**src/rtl/fpga_serial_programmer_if.sv**
```systemverilog
// Purpose : Bundles the request/status and chip-side serial signals of the
//           FPGA serial configuration master into one interface.
// Signals : i_start     - programming request
//           i_cfgword   - configuration word (DATA_W bits)
//           i_ready     - chip ready, asynchronous to the main clock
//           o_resetbAll - chip reset, active low
//           o_sclk      - serial clock to the chip, idles high
//           o_sdout     - serial data to the chip
//           o_busy      - programming attempt in progress
//           o_done      - chip reported ready
//           o_error     - all attempts timed out
// Modports: master - the programmer (drives o_*, reads i_*)
//           slave  - the requester / chip side (drives i_*, reads o_*)
interface fpga_serial_programmer_if #(
  parameter int DATA_W = 16
);
  logic              i_start;
  logic [DATA_W-1:0] i_cfgword;
  logic              i_ready;
  logic              o_resetbAll;
  logic              o_sclk;
  logic              o_sdout;
  logic              o_busy;
  logic              o_done;
  logic              o_error;

  modport master (
    input  i_start, i_cfgword, i_ready,
    output o_resetbAll, o_sclk, o_sdout, o_busy, o_done, o_error
  );

  modport slave (
    output i_start, i_cfgword, i_ready,
    input  o_resetbAll, o_sclk, o_sdout, o_busy, o_done, o_error
  );
endinterface

```
**src/rtl/fpga_serial_programmer.sv**
```systemverilog
// Purpose : FPGA-side configuration master for the mixed-signal chip. On a
//           start request it holds the chip in reset, shifts a DATA_W-bit
//           word out on sclk/sdout, then waits for the chip's ready flag.
//           A missing ready re-resets and re-programs the chip up to
//           MAX_RETRY extra times before reporting an error. Everything runs
//           on i_mainclk; sclk is a registered output toggled by a counter.
// Ports   : i_mainclk   - main clock, rising edge
//           i_resetFPGA - asynchronous active-high reset
//           bus         - fpga_serial_programmer_if.master (request, status
//                         and chip-side serial signals)
module fpga_serial_programmer #(
  parameter int DATA_W     = 16,
  parameter int HALF_PER   = 8,
  parameter int RST_CYCLES = 4,
  parameter int TIMEOUT    = 1024,
  parameter int MAX_RETRY  = 3,
  parameter bit MSB_FIRST  = 1'b1
) (
  input  logic                      i_mainclk,
  input  logic                      i_resetFPGA,
  fpga_serial_programmer_if.master  bus
);

  // One counter is shared by the reset hold, the sclk phase and the WAIT timer,
  // so it is sized for the longest of the three.
  localparam int PHASE_LEN = 2 * HALF_PER;
  localparam int CNT_MAX_A = (RST_CYCLES > PHASE_LEN) ? RST_CYCLES : PHASE_LEN;
  localparam int CNT_MAX   = (TIMEOUT > CNT_MAX_A) ? TIMEOUT : CNT_MAX_A;
  localparam int CNT_W     = $clog2(CNT_MAX + 1);
  localparam int BIT_W     = (DATA_W > 1) ? $clog2(DATA_W) : 1;
  localparam int RTY_W     = (MAX_RETRY > 0) ? $clog2(MAX_RETRY + 1) : 1;

  localparam logic [CNT_W-1:0] RST_LAST   = CNT_W'(RST_CYCLES - 1);
  localparam logic [CNT_W-1:0] HALF_LAST  = CNT_W'(HALF_PER - 1);
  localparam logic [CNT_W-1:0] PHASE_LAST = CNT_W'(PHASE_LEN - 1);
  localparam logic [CNT_W-1:0] TO_LAST    = CNT_W'(TIMEOUT - 1);
  localparam logic [BIT_W-1:0] BIT_LAST   = BIT_W'(DATA_W - 1);

  typedef enum logic [2:0] {
    S_IDLE,
    S_RESET,
    S_SHIFT,
    S_WAIT,
    S_DONE,
    S_ERROR
  } state_t;

  state_t            state_q, state_d;
  logic [DATA_W-1:0] word_q, word_d;
  logic [RTY_W-1:0]  retry_q, retry_d;
  logic [CNT_W-1:0]  cnt_q, cnt_d;
  logic [BIT_W-1:0]  bit_q, bit_d;
  logic              sclk_q, sclk_d;
  logic              sdout_q, sdout_d;
  logic              resetb_q, resetb_d;
  logic              busy_q, busy_d;
  logic              done_q, done_d;
  logic              error_q, error_d;
  logic              readyMeta_q, readySync_q;

  // Serial position to word bit, honouring the shift order.
  function automatic logic pickBit(input logic [DATA_W-1:0] w, input logic [BIT_W-1:0] idx);
    if (MSB_FIRST) return w[DATA_W - 1 - int'(idx)];
    else           return w[idx];
  endfunction

  // Two-flop synchroniser for the chip's ready flag.
  always_ff @(posedge i_mainclk or posedge i_resetFPGA) begin
    if (i_resetFPGA) begin
      readyMeta_q <= 1'b0;
      readySync_q <= 1'b0;
    end else begin
      readyMeta_q <= bus.i_ready;
      readySync_q <= readyMeta_q;
    end
  end

  always_ff @(posedge i_mainclk or posedge i_resetFPGA) begin
    if (i_resetFPGA) begin
      state_q  <= S_IDLE;
      word_q   <= '0;
      retry_q  <= '0;
      cnt_q    <= '0;
      bit_q    <= '0;
      sclk_q   <= 1'b1;
      sdout_q  <= 1'b0;
      resetb_q <= 1'b0;
      busy_q   <= 1'b0;
      done_q   <= 1'b0;
      error_q  <= 1'b0;
    end else begin
      state_q  <= state_d;
      word_q   <= word_d;
      retry_q  <= retry_d;
      cnt_q    <= cnt_d;
      bit_q    <= bit_d;
      sclk_q   <= sclk_d;
      sdout_q  <= sdout_d;
      resetb_q <= resetb_d;
      busy_q   <= busy_d;
      done_q   <= done_d;
      error_q  <= error_d;
    end
  end

  // Outputs are registered, so every output is computed here from the state
  // being entered rather than from the current one.
  always_comb begin
    state_d = state_q;
    word_d  = word_q;
    retry_d = retry_q;
    cnt_d   = cnt_q;
    bit_d   = bit_q;
    sclk_d  = 1'b1;
    sdout_d = 1'b0;

    unique case (state_q)
      S_IDLE, S_DONE, S_ERROR: begin
        if (bus.i_start) begin
          state_d = S_RESET;
          word_d  = bus.i_cfgword;
          retry_d = '0;
          cnt_d   = '0;
        end
      end

      S_RESET: begin
        if (cnt_q == RST_LAST) begin
          // First low half of sclk starts together with the first data bit.
          state_d = S_SHIFT;
          cnt_d   = '0;
          bit_d   = '0;
          sclk_d  = 1'b0;
          sdout_d = pickBit(word_q, '0);
        end else begin
          cnt_d = cnt_q + 1'b1;
        end
      end

      S_SHIFT: begin
        sclk_d  = sclk_q;
        sdout_d = sdout_q;
        if (cnt_q == HALF_LAST) begin
          sclk_d = 1'b1;
          cnt_d  = cnt_q + 1'b1;
        end else if (cnt_q == PHASE_LAST) begin
          cnt_d = '0;
          if (bit_q == BIT_LAST) begin
            state_d = S_WAIT;
            sclk_d  = 1'b1;
            sdout_d = 1'b0;
          end else begin
            // Data only moves on a falling sclk edge.
            bit_d   = bit_q + 1'b1;
            sclk_d  = 1'b0;
            sdout_d = pickBit(word_q, bit_q + 1'b1);
          end
        end else begin
          cnt_d = cnt_q + 1'b1;
        end
      end

      S_WAIT: begin
        // Ready takes priority over a timeout landing in the same cycle.
        if (readySync_q) begin
          state_d = S_DONE;
        end else if (cnt_q == TO_LAST) begin
          cnt_d = '0;
          if (int'(retry_q) < MAX_RETRY) begin
            retry_d = retry_q + 1'b1;
            state_d = S_RESET;
          end else begin
            state_d = S_ERROR;
          end
        end else begin
          cnt_d = cnt_q + 1'b1;
        end
      end

      default: begin
        state_d = S_IDLE;
      end
    endcase

    resetb_d = (state_d != S_RESET);
    busy_d   = (state_d == S_RESET) || (state_d == S_SHIFT) || (state_d == S_WAIT);
    done_d   = (state_d == S_DONE);
    error_d  = (state_d == S_ERROR);
  end

  assign bus.o_resetbAll = resetb_q;
  assign bus.o_sclk      = sclk_q;
  assign bus.o_sdout     = sdout_q;
  assign bus.o_busy      = busy_q;
  assign bus.o_done      = done_q;
  assign bus.o_error     = error_q;

endmodule

```
**src/flat_wrapper.sv**
```systemverilog
// flat-port wrapper written by rule: the top's interface ports become plain ports
module fpga_serial_programmer_flat 
#(
  parameter int DATA_W     = 16,
  parameter int HALF_PER   = 8,
  parameter int RST_CYCLES = 4,
  parameter int TIMEOUT    = 1024,
  parameter int MAX_RETRY  = 3,
  parameter bit MSB_FIRST  = 1'b1
)
  (i_mainclk, i_resetFPGA, bus_i_start, bus_i_cfgword, bus_i_ready, bus_o_resetbAll, bus_o_sclk, bus_o_sdout, bus_o_busy, bus_o_done, bus_o_error);
  fpga_serial_programmer_if #(.DATA_W(DATA_W)) bus_i ();
  input  logic i_mainclk;
  input  logic i_resetFPGA;
  input wire logic [$bits(bus_i.i_start)-1:0] bus_i_start;
  input wire logic [$bits(bus_i.i_cfgword)-1:0] bus_i_cfgword;
  input wire logic [$bits(bus_i.i_ready)-1:0] bus_i_ready;
  output wire logic [$bits(bus_i.o_resetbAll)-1:0] bus_o_resetbAll;
  output wire logic [$bits(bus_i.o_sclk)-1:0] bus_o_sclk;
  output wire logic [$bits(bus_i.o_sdout)-1:0] bus_o_sdout;
  output wire logic [$bits(bus_i.o_busy)-1:0] bus_o_busy;
  output wire logic [$bits(bus_i.o_done)-1:0] bus_o_done;
  output wire logic [$bits(bus_i.o_error)-1:0] bus_o_error;
  assign bus_i.i_start = bus_i_start;
  assign bus_i.i_cfgword = bus_i_cfgword;
  assign bus_i.i_ready = bus_i_ready;
  assign bus_o_resetbAll = bus_i.o_resetbAll;
  assign bus_o_sclk = bus_i.o_sclk;
  assign bus_o_sdout = bus_i.o_sdout;
  assign bus_o_busy = bus_i.o_busy;
  assign bus_o_done = bus_i.o_done;
  assign bus_o_error = bus_i.o_error;
  fpga_serial_programmer #(.DATA_W(DATA_W), .HALF_PER(HALF_PER), .RST_CYCLES(RST_CYCLES), .TIMEOUT(TIMEOUT), .MAX_RETRY(MAX_RETRY), .MSB_FIRST(MSB_FIRST)) u_core (.i_mainclk(i_mainclk), .i_resetFPGA(i_resetFPGA), .bus(bus_i));
endmodule
```
**config.mk**
```make
export PLATFORM = ihp-sg13g2
export DESIGN_NAME = fpga_serial_programmer_flat
export DESIGN_NICKNAME = d
export VERILOG_FILES = /design/src/rtl/fpga_serial_programmer_if.sv /design/src/rtl/fpga_serial_programmer.sv /design/src/flat_wrapper.sv
export SDC_FILE = /design/constraint.sdc
export NUM_CORES = 1
export LEC_CHECK = 0
export BUFFER_PORTS_ARGS = -buffer_cell sg13g2_buf_4
export CAP_MARGIN = 0
export CORE_MARGIN = 17
export CORE_UTILIZATION = 52
export DETAILED_ROUTE_END_ITERATION = 8
export PLACE_DENSITY = 0.77
export RECOVER_POWER = 50
export SYNTH_ARGS = -nofsm -noshare
export SYNTH_HDL_FRONTEND = slang
export SYNTH_SLANG_ARGS = --single-unit
```
**constraint.sdc**
```tcl
create_clock -name i_mainclk -period 1.47 [get_ports i_mainclk]
set_clock_uncertainty 0.2 [all_clocks]
set_input_delay 0.294 -clock i_mainclk [delete_from_list [all_inputs] [get_ports i_mainclk]]
set_output_delay 0.294 -clock i_mainclk [all_outputs]
set_load 0.01 [all_outputs]
```
# After elaboration in Yosys (flattened, before gate mapping)
# Index checks and enable logic that the tools add are counted.
dict set report totals {
  output_inout_bits 6
  reg_bits 44
  wordCells 95
  in_bits 20
}
dict set report classes {
  n_lt_le_gt_ge 2
  n_eq_ne 25
  n_addsub 4
  muxes 39
  reduce_logical 12
}
# cell n
set ops {}
lappend ops {{11-bit 2-to-1 mux} 6}
lappend ops {{11-bit case mux with 4 select lines} 1}
lappend ops {{32-bit by 6-bit less-than comparator with 1-bit output, second input constant} 1}
lappend ops {{3-bit 2-to-1 mux} 8}
lappend ops {{4-bit 2-to-1 mux} 4}
lappend ops {{3-bit by 2-bit equality test with 1-bit output, second input constant} 4}
lappend ops {{3-bit equality test, second input constant} 4}
lappend ops {{3-bit case mux with 4 select lines} 1}
lappend ops {{11-bit by 1-bit adder with 11-bit output, second input constant} 1}
lappend ops {{11-bit by 10-bit equality test with 1-bit output, second input constant} 1}
lappend ops {{11-bit by 2-bit equality test with 1-bit output, second input constant} 1}
lappend ops {{11-bit by 3-bit equality test with 1-bit output, second input constant} 1}
lappend ops {{11-bit by 4-bit equality test with 1-bit output, second input constant} 1}
lappend ops {{1-bit 2-to-1 mux} 10}
lappend ops {{5-bit AND reduction} 2}
lappend ops {{2-bit 2-to-1 mux} 4}
lappend ops {{2-bit by 1-bit != test with 1-bit output, second input constant} 4}
lappend ops {{2-bit != test, second input constant} 4}
lappend ops {{4-bit case mux with 2 select lines} 1}
lappend ops {{3-bit by 1-bit equality test with 1-bit output, second input constant} 2}
lappend ops {{3-bit by 1-bit != test with 1-bit output, second input constant} 2}
lappend ops {{4-bit by 4-bit subtractor with 5-bit output, first input constant} 1}
lappend ops {{4-bit by 1-bit adder with 4-bit output, second input constant} 1}
lappend ops {{1-bit binary-select mux with 4-bit select} 1}
lappend ops {{12 further kinds} 16}

# Longest topological paths before layout
# Gate-level depths: netlist (run 1).
dict set report depth {
  depth_word 9
  ltp_mapped 8
  depth_no_buf 5
}

# Worst setup path after synthesis (run 1)
# Ideal clock, no wire load.
dict set report synth_path {
  kind {reg-to-reg}
  from {register u_core.cnt_q[2]}
  to {register u_core.busy_q (netlist: u_core.bus.o_busy)}
  path_buffers 1
  path_slack_ps 132
  arrival_time_ps 1018
  period_less_slack_ps 1338
  setup_ps 119
  required_ps 1151
  stages_incl_launch_ff 7
  cell_sequence {dfrbpq_1 buf_8 nand4_1 nor4_2 and4_1 a221oi_1 a21o_1}
}
dict set report synth_between {
  elab_chain_len 7
  word_cells_on_any_way 15
  classes_between {eq/ne: 7; mux: 6; reduce/logical: 2}
}
# element line
set synth_rtl {}
lappend synth_rtl {{start, declared} fpga_serial_programmer.sv:51} ;# logic [CNT_W-1:0] cnt_q, cnt_d;
lappend synth_rtl {{start signal, assigned} fpga_serial_programmer.sv:95} ;# cnt_q <= cnt_d;
lappend synth_rtl {{11-bit by 10-bit equality test with 1-bit output or 11-bit by 4-bit equality test with 1-bit output (tied branches)} {fpga_serial_programmer.sv:167, fpga_serial_programmer.sv:146}}
lappend synth_rtl {{3-bit 2-to-1 mux, on equally long branches} {fpga_serial_programmer.sv:167, fpga_serial_programmer.sv:146}}
lappend synth_rtl {{3-bit 2-to-1 mux, on equally long branches} {fpga_serial_programmer.sv:165, fpga_serial_programmer.sv:143}}
lappend synth_rtl {{3-bit case mux with 4 select lines (*)} fpga_serial_programmer.sv:117} ;# unique case (state_q)
lappend synth_rtl {{3-bit by 1-bit equality test with 1-bit output or 3-bit by 2-bit equality test with 1-bit output (tied branches)} fpga_serial_programmer.sv:186} ;# busy_d = (state_d == S_RESET) || (state_d == S_SHIFT) || (state_d == S_WAIT);
lappend synth_rtl {{1-bit logical OR} fpga_serial_programmer.sv:186}
lappend synth_rtl {{1-bit logical OR (*)} fpga_serial_programmer.sv:186}
lappend synth_rtl {{named net u_core.busy_d} fpga_serial_programmer.sv:56} ;# logic busy_q, busy_d;
lappend synth_rtl {{end signal, assigned} fpga_serial_programmer.sv:100} ;# busy_q <= busy_d;
lappend synth_rtl {{end, declared} fpga_serial_programmer.sv:56}
# The timed path passes the listed nets; every way through them passes the cells marked *.
# A chain may end at the register's enable or synchronous reset.

# Final worst setup path (run 1)
dict set report layout_path {
  from {register u_core.cnt_q[1]}
  to {register u_core.busy_q (netlist: u_core.bus.o_busy)}
}
# Same word-level chain as after synthesis.

==> impl_summary.md, run 1 <==
Synthesis
The synthesis-stage register bit count is 44. Of the synthesized area, sequential elements account for 53.1%. The netlist uses 32 different library cells. For this run, the number of Yosys warnings is 1.

The post-synth net total is roughly 230. The most used flip-flop cell after synthesis is dfrbpq_1. The cell area after synthesis is 0.00406 mm^2.

Synthesis produced a netlist whose cell count is 212. Averaged over all synthesized cells, the footprint is 19.1 um^2.

Global routing
The remaining global-route overflow is 0. The pin count of the biggest net entering global routing is 9. The first global-routing pass estimated 11000 um of wire. The via count of the first global-routing pass was 1784. The global routing usage summed across all routing layers is roughly 6.8%. The number of antenna violations at the first check in global routing was 0.

Run status
The run finished with clean final reports.

Routing
The average wire per standard cell is 24.6 um. After detailed routing, the number of vias per cell comes to 6.21. The via count of the routed design is 1713.

The detail route stage leaves a number of antenna-violating nets equal to 0. The violation count after the first detailed-routing iteration is 137. The first detailed-routing pass took 4 iterations. The total wire length after detailed routing is 6780 um.

After detailed routing, the number of remaining DRC violations is 0.

Cells and area
0 antenna diodes ended up in the layout. The sequential cell area is 0.00216 mm^2. Cells fill 65.1% of the core in the end. The count of fill cells added during filler insertion is 350.

Summing all multi-input logic gate instances after layout gives 0.00170 mm^2. From synthesis to final layout, the design area changed by 17.2%. In the final layout, the share of cells above drive strength 1 is ~15%. At the end of the flow, the number of nets in the layout was just under 300.

Timing
The final hold violation count is 0. For the final routed database, the setup TNS stands at 0 ns. The number of setup violations in the final report is 0. Setup repair after global routing left no endpoint under its margin.

After layout, the worst path uses 93.3% of the clock period. The final critical-path required period is 1.37 ns. Hold timing on the final database bottoms out at a slack of 0.0476 ns. The number of max-fanout violations in the final report was 0. The maximum clock rate is about 730 MHz. The final count of pins violating max slew came to 0. The relative slew slack is just under 90%. The actual transition at the worst max-transition pin is 0.294 ns.

After layout, the worst setup slack is 0.0984 ns.

Critical path
By startpoint and endpoint, the worst setup path is classified as flip-flop to flip-flop. The maximum fanout along the worst path is 5. The worst setup path is captured at a flip-flop.

The required time at the worst-slack endpoint is 1.38 ns. STA classifies the critical path startpoint as a flip-flop. Data on the critical path arrives at its endpoint at 1.28 ns. The worst register-to-register path has a depth of 5.

Floorplan
The placeable core region is 0.00730 mm^2. Measured along the y axis, the die boundary spans 122 um. The tap cell instance count is 0. The effective utilization at floorplan is a little under three fifths. The count of pins on the block boundary is 26.

Measured along the x axis, the die boundary spans 122 um. The die area is 0.0150 mm^2. The cell row count is 22.

Placement
Before CTS, the worst setup slack after placement is 0.0716 ns. Port buffering added 25 buffers. The congestion estimate from routability-driven global placement came to 0.490. Detailed placement ended at an HPWL of 5270 um.

Clocking
The clock insertion delay at the later pin of the skew report is between 0.2 and 0.25 ns. The total clock sinks is 44. The number of clock buffers inserted by TritonCTS is 9. The post-CTS clock slew at the launch and capture registers of the worst setup and hold paths is 0.05 ns. The number of buffers between clock root and the deepest sink is 2. In this run the clock root is driven by a buf_4. The depth of the CTS H-tree is 3. The clock tree from TritonCTS is built.

Job
Max-cap violations in this run came to 0.

Pwr
The standby leakage power is 189 nW. IR analysis of the VDD net gives a maximum drop of 7.88 mV. Power spread over the standard cell area amounts to 801 mW/mm^2.

Min path
The instance count along the most critical hold path is 2. The kind of path behind the tightest hold check is input port to flip-flop.
-- per-layer routing --
metal | routed length, um | vias up | global-route usage, %
Metal5 | 0 | - | 0
Metal4 | 164 | 0 | 0.0640
Metal3 | 3070 | 37 | 10.8
Metal2 | 3550 | 762 | 17.0
Metal1 | - | 914 | -
-- area by class of cell --
cell class	instances	share of cell area, %
clock buffers	9	2.75
clock inverters	4	0.458
inverters	12	1.37
multi-input cells	144	35.8
flip-flops and latches	44	45.3
repair buffers	63	14.3
-- stage by stage --
stage / cell area (um^2) / std cells / power (mW)
after floorplan: 4060 / 212 / 3.07
after global placement: 4610 / 261 / 3.30
after detailed placement: 4610 / 261 / 3.33
after CTS: 4790 / 276 / 3.82
after global routing: 4760 / 276 / 4.00
final: 4760 / 276 / 3.81
-- worst max-delay path: stages, from the launching register on --
cell and delay (ns):
dfrbpq_1 0.22, nand4_1 0.19, nor4_2 0.23, and4_1 0.20
a221oi_1 0.08, a21o_1 0.15
-- layout by cell type, fill, tap and decap left out, types with 2 or more instances in the layout --
master	n
dfrbpq_1	44
buf_4	32
buf_1	32
mux2_1	22
nor2_1	17
inv_1	16
nand2_1	15
o21ai_1	11
a21oi_1	10
nand4_1	9
nand3_1	8
nor3_1	6
xor2_1	6
nand2b_1	5
and2_1	4
nor2b_1	3
nor4_2	3
and4_1	3
mux4_1	3
nor4_1	3
a221oi_1	3
or3_1	3
buf_2	3
or2_1	2
dlygate4sd3_1	2
dlygate4sd2_1	2
-- flip-flops by register name, indices dropped and copies added, names as in the netlist, 2 cells and up --
name	flops
u_core.state_q	3
u_core.retry_q	2
u_core.cnt_q	11
u_core.word_q	16
u_core.bit_q	4
-- where the power goes --
group          internal [mW]  switching [mW]
combinational          0.571           0.473
clock                  0.233           0.258
sequential              2.12           0.152
total                   2.93           0.883
-- timing repair --
item	CTS	global route
setup buffers	0	0
gates resized for setup	0	4
hold buffers	2	0
endpoints found under the hold margin	2	0
setup endpoints to repair	0	5
-- cell families after synthesis --
| group | synth area share (%) |
|---|---|
| AND/OR/NAND/NOR | 20.0 |
| flip-flops | 53.1 |
| AO/OA/AOI/OAI | 6.35 |
| multiplexers | 12.7 |
| buffers and inverters | 5.37 |
| XOR/XNOR | 2.50 |
-- final timing paths --
check	to	slack, ns	from
worst max-delay path	u_core.bus.o_busy	0.1	u_core.cnt_q[1]
max in group asynchronous	u_core.state_q[2]	0.23	i_resetFPGA
worst min register to register	u_core.bus.o_sdout	0.10	u_core.bus.o_sdout
worst min-delay path	u_core.word_q[2]	0.05	bus_i_cfgword[2]
min in group asynchronous	u_core.cnt_q[4]	0.33	i_resetFPGA
worst max register to register	u_core.bus.o_busy	0.1	u_core.cnt_q[1]
-- synthesized netlist by cell type (3+ instances only) --
cell | n | share of area (%)
dfrbpq_1 | 44 | 53
mux2_1 | 22 | 9.8
nor2_1 | 18 | 3.2
nand2_1 | 15 | 2.7
inv_1 | 12 | 1.6
o21ai_1 | 11 | 2.5
a21oi_1 | 10 | 2.2
nand4_1 | 9 | 2.4
nand3_1 | 8 | 1.8
buf_1 | 7 | 1.3
nand2b_1 | 6 | 1.3
nor3_1 | 6 | 1.3
xor2_1 | 6 | 2.1
and2_1 | 4 | 0.89
nor4_1 | 4 | 1.1
a221oi_1 | 3 | 1.1
and4_1 | 3 | 1.1
mux4_1 | 3 | 2.8
nor2b_1 | 3 | 0.67
or3_1 | 3 | 0.94
Note: power is estimated with default switching activity, not from simulation.
==> run 2: changes to the inputs <==
--- a/config.mk
+++ b/config.mk
@@ -10,6 +10,7 @@
 export CORE_MARGIN = 17
 export CORE_UTILIZATION = 52
 export DETAILED_ROUTE_END_ITERATION = 8
+export GPL_TIMING_DRIVEN = 0
 export PLACE_DENSITY = 0.77
 export RECOVER_POWER = 50
 export SYNTH_ARGS = -nofsm -noshare
==> impl_summary.md, run 2 (synthesized netlist as in run 1, its figures left out) <==
Pwr
The total power is 3.94 mW (+3.3%). The power density of the placed cells came to 795 mW/mm^2 (-0.85%). The standby leakage power was 181 nW (-4.2%). The worst voltage drop across the vdd grid is 7.41 mV (-6.0%).

Global routing
The remaining global-route overflow is 0 (unchanged). The global routing usage summed across all routing layers was 6.72% (-0.063 points). The wire length of the first global-routing pass came to 10800 um (-1.7%).

The via count of the first global-routing pass is 1789 (+0.28%). The number of antenna violations at the first check in global routing is 0 (unchanged). The pin count of the biggest net entering global routing was 9 (unchanged).

Timing
The relative slew slack is 86.8% (-1.5 points). The final hold violation count came to 0 (unchanged). The final count of pins violating max slew is 0 (unchanged). Setup repair after global routing could not meet its margin everywhere. The sum of negative setup slack was 0 ns (unchanged). The actual transition at the worst max-transition pin came to 0.331 ns (+0.0365 ns). The final critical-path required period is 1.43 ns (+0.0553 ns). The final clock period utilization by the worst path is 97.1% (+3.8 points). The number of setup violations in the final report is 0 (unchanged). The number of max-fanout violations in the final report came to 0 (unchanged). The maximum clock rate came to 701 MHz (-3.9%).

Critical path
The worst stage delay on the critical path is 0.22 ns (about the same). The cell with the biggest individual delay on the critical path is dfrbpq_2. The register-to-register setup slack came to 0.04 ns (-0.06 ns). The critical path's top delay family is simple AND/OR/NAND/NOR gates. The maximum fanout along the worst path is 8 (+3).

The endpoint type of the worst setup path is a flip-flop. The kind of critical path is flip-flop to flip-flop. The total buffers and inverters traversed by the critical path is 3 (+3). The startpoint type of the worst setup path is a flip-flop. The data arrival time of the worst path is 1.35 ns (+0.07 ns). Walking the worst path, the cells encountered are buf_8, nand4_1, buf_1, nor2_2, nand3_1, buf_2, nor2_1, mux2_1.

The required time at the worst-slack endpoint is 1.39 ns (about the same).

Floorplan
The horizontal die dimension is 122 um (unchanged). The count of pins on the block boundary was 26 (unchanged). The placeable core region came to 0.00730 mm^2 (unchanged). The tap cell instance count was 0 (unchanged). The die outline height is 122 um (unchanged). The effective utilization at floorplan is 55.5% (unchanged). The die area is 0.0150 mm^2 (unchanged).

The cell row count came to 22 (unchanged).

Cells and area
More flip-flops sit in one register than any other, and that register is u_core.word_q. The total inserted antenna cells is 0 (unchanged). The library cells used most frequently in the layout, excluding fill and tap cells, are 39 x dfrbpq_1, 36 x buf_1, 30 x buf_4. The total non-filler cell area in the finished layout is 0.00495 mm^2 (+4.2%).

Leaving out fill and tap cells, the most frequent cell in the layout is dfrbpq_1. The flip-flop count of the largest register, all copies and words added is 16 (unchanged). The fraction of layout cells with a size suffix above 1 is 21.7% (+6.5 points). The largest registers in the layout are u_core.word_q: 16 flops, u_core.cnt_q: 11 flops, u_core.bit_q: 4 flops. The count of fill cells added during filler insertion is 329 (-6.0%). The area growth from synthesis to layout is 22.1%. The number of nets in the finished design was 308 (+4.8%).

Routing
The wire length the detailed router placed on Metal2 is 3720 um (+4.8%). The via count of the routed design is 1740 (+1.6%). The count of nets left with antenna violations after detail routing is 0 (unchanged). The number of vias per cell is 6.00 (-3.3%).

The amount of wire on Metal3 after detailed routing is 2980 um (-3.0%). The final routed DRC violation total is 0 (unchanged). The total iterations of the first detailed-routing run is 4 (unchanged).

The average wire per standard cell was 23.7 um (-3.6%). The violation count after the first detailed-routing iteration is 132 (-3.6%). The uppermost layer routed is Metal5. The total wire length after detailed routing is 6870 um (+1.3%). The Metal4 wire length is 168 um (+2.4%).

Min path
The kind of path behind the tightest hold check is flip-flop to flip-flop.

Clocking
TritonCTS built the clock tree. The total clock sinks is 44 (unchanged). The number of clock buffers inserted by TritonCTS was 9 (unchanged).

The number of buffers between clock root and the deepest sink is 2 (unchanged). The depth of the CTS H-tree was 3 (unchanged). The clock insertion delay at the later pin of the skew report is 0.23 ns (about the same). The clock root buffer master is buf_4.

The post-CTS clock slew at the launch and capture registers of the worst setup and hold paths is 0.04 ns (about the same).

Placement
The total of buffers placed on input and output ports was 25 (unchanged). The routability congestion estimate is 0.489 (-0.22%). The cell area after placement is 0.00452 mm^2 (-1.9%). The HPWL after detailed placement is 4850 um (-8.0%).

Job
The count of max-cap constraint violations was 0 (unchanged).

Run status
The flow ran to the end, and the final reports show no timing, DRC or antenna violations.
[run 2: path summary, 6_finish.rpt]
path | startpoint | end | depth (start not counted)
min in group asynchronous | i_resetFPGA | u_core.cnt_q[2] | 3
worst max-delay path | u_core.cnt_q[2] | u_core.cnt_q[10] | 8
worst min-delay path | u_core.readyMeta_q | u_core.readySync_q | 0
max in group asynchronous | i_resetFPGA | u_core.word_q[0] | 6
worst max register to register | u_core.cnt_q[2] | u_core.cnt_q[10] | 8
worst min register to register | u_core.readyMeta_q | u_core.readySync_q | 0
[run 2: layer usage]
| metal | up-vias | global-route usage (%) |
|---|---|---|
| Metal4 | 2 | 0.128 |
| Metal1 | 938 | - |
| Metal3 | 32 | 10.4 |
| Metal5 | - | 0 |
| Metal2 | 768 | 17.1 |
[run 2: metrics by stage]
stage	util, %	instances	hold slack, ns	setup WS, ns
6_report	67.8	290	0.00273	0.0430
5_1_grt	67.8	290	0.00888	-0.0306
4_1_cts	66.1	281	0.00255	0.00899
3_5_place_dp	61.9	251	-0.00741	-0.232
3_3_place_gp	60.5	237	-0.0149	-0.309
2_1_floorplan	-	212	-0.0164	0.000425
[run 2: timing repair]
action,4_1_cts,5_1_grt
gates resized for setup,8,24
endpoints found under the hold margin,1,0
hold buffers,1,0
endpoints found under the setup margin,31,33
setup buffers,16,11
pin swaps,6,13
[run 2: worst reg2reg max path, stage by stage, from the launching register on]
cell and delay [ns]:
dfrbpq_2 0.22, buf_8 0.09, nand4_1 0.16, buf_1 0.12
nor2_2 0.07, nand3_1 0.09, buf_2 0.11, nor2_1 0.09
mux2_1 0.17
[run 2: power breakdown]
group	internal [mW]	switching, mW	total (mW)
clock	0.233	0.262	0.495
sequential	2.13	0.137	2.26
combinational	0.661	0.515	1.18
total	3.02	0.915	3.94
[run 2: area by class of cell]
| type | count | area, um^2 | area share (%) |
|---|---|---|---|
| buffer | 10 | 125 | 2.53 |
| clock buffer | 9 | 131 | 2.64 |
| clock inverter | 4 | 21.8 | 0.440 |
| inverter | 12 | 65.3 | 1.32 |
| multi-input combinational | 144 | 1740 | 35.2 |
| sequential | 44 | 2160 | 43.7 |
| timing repair buffer | 67 | 702 | 14.2 |
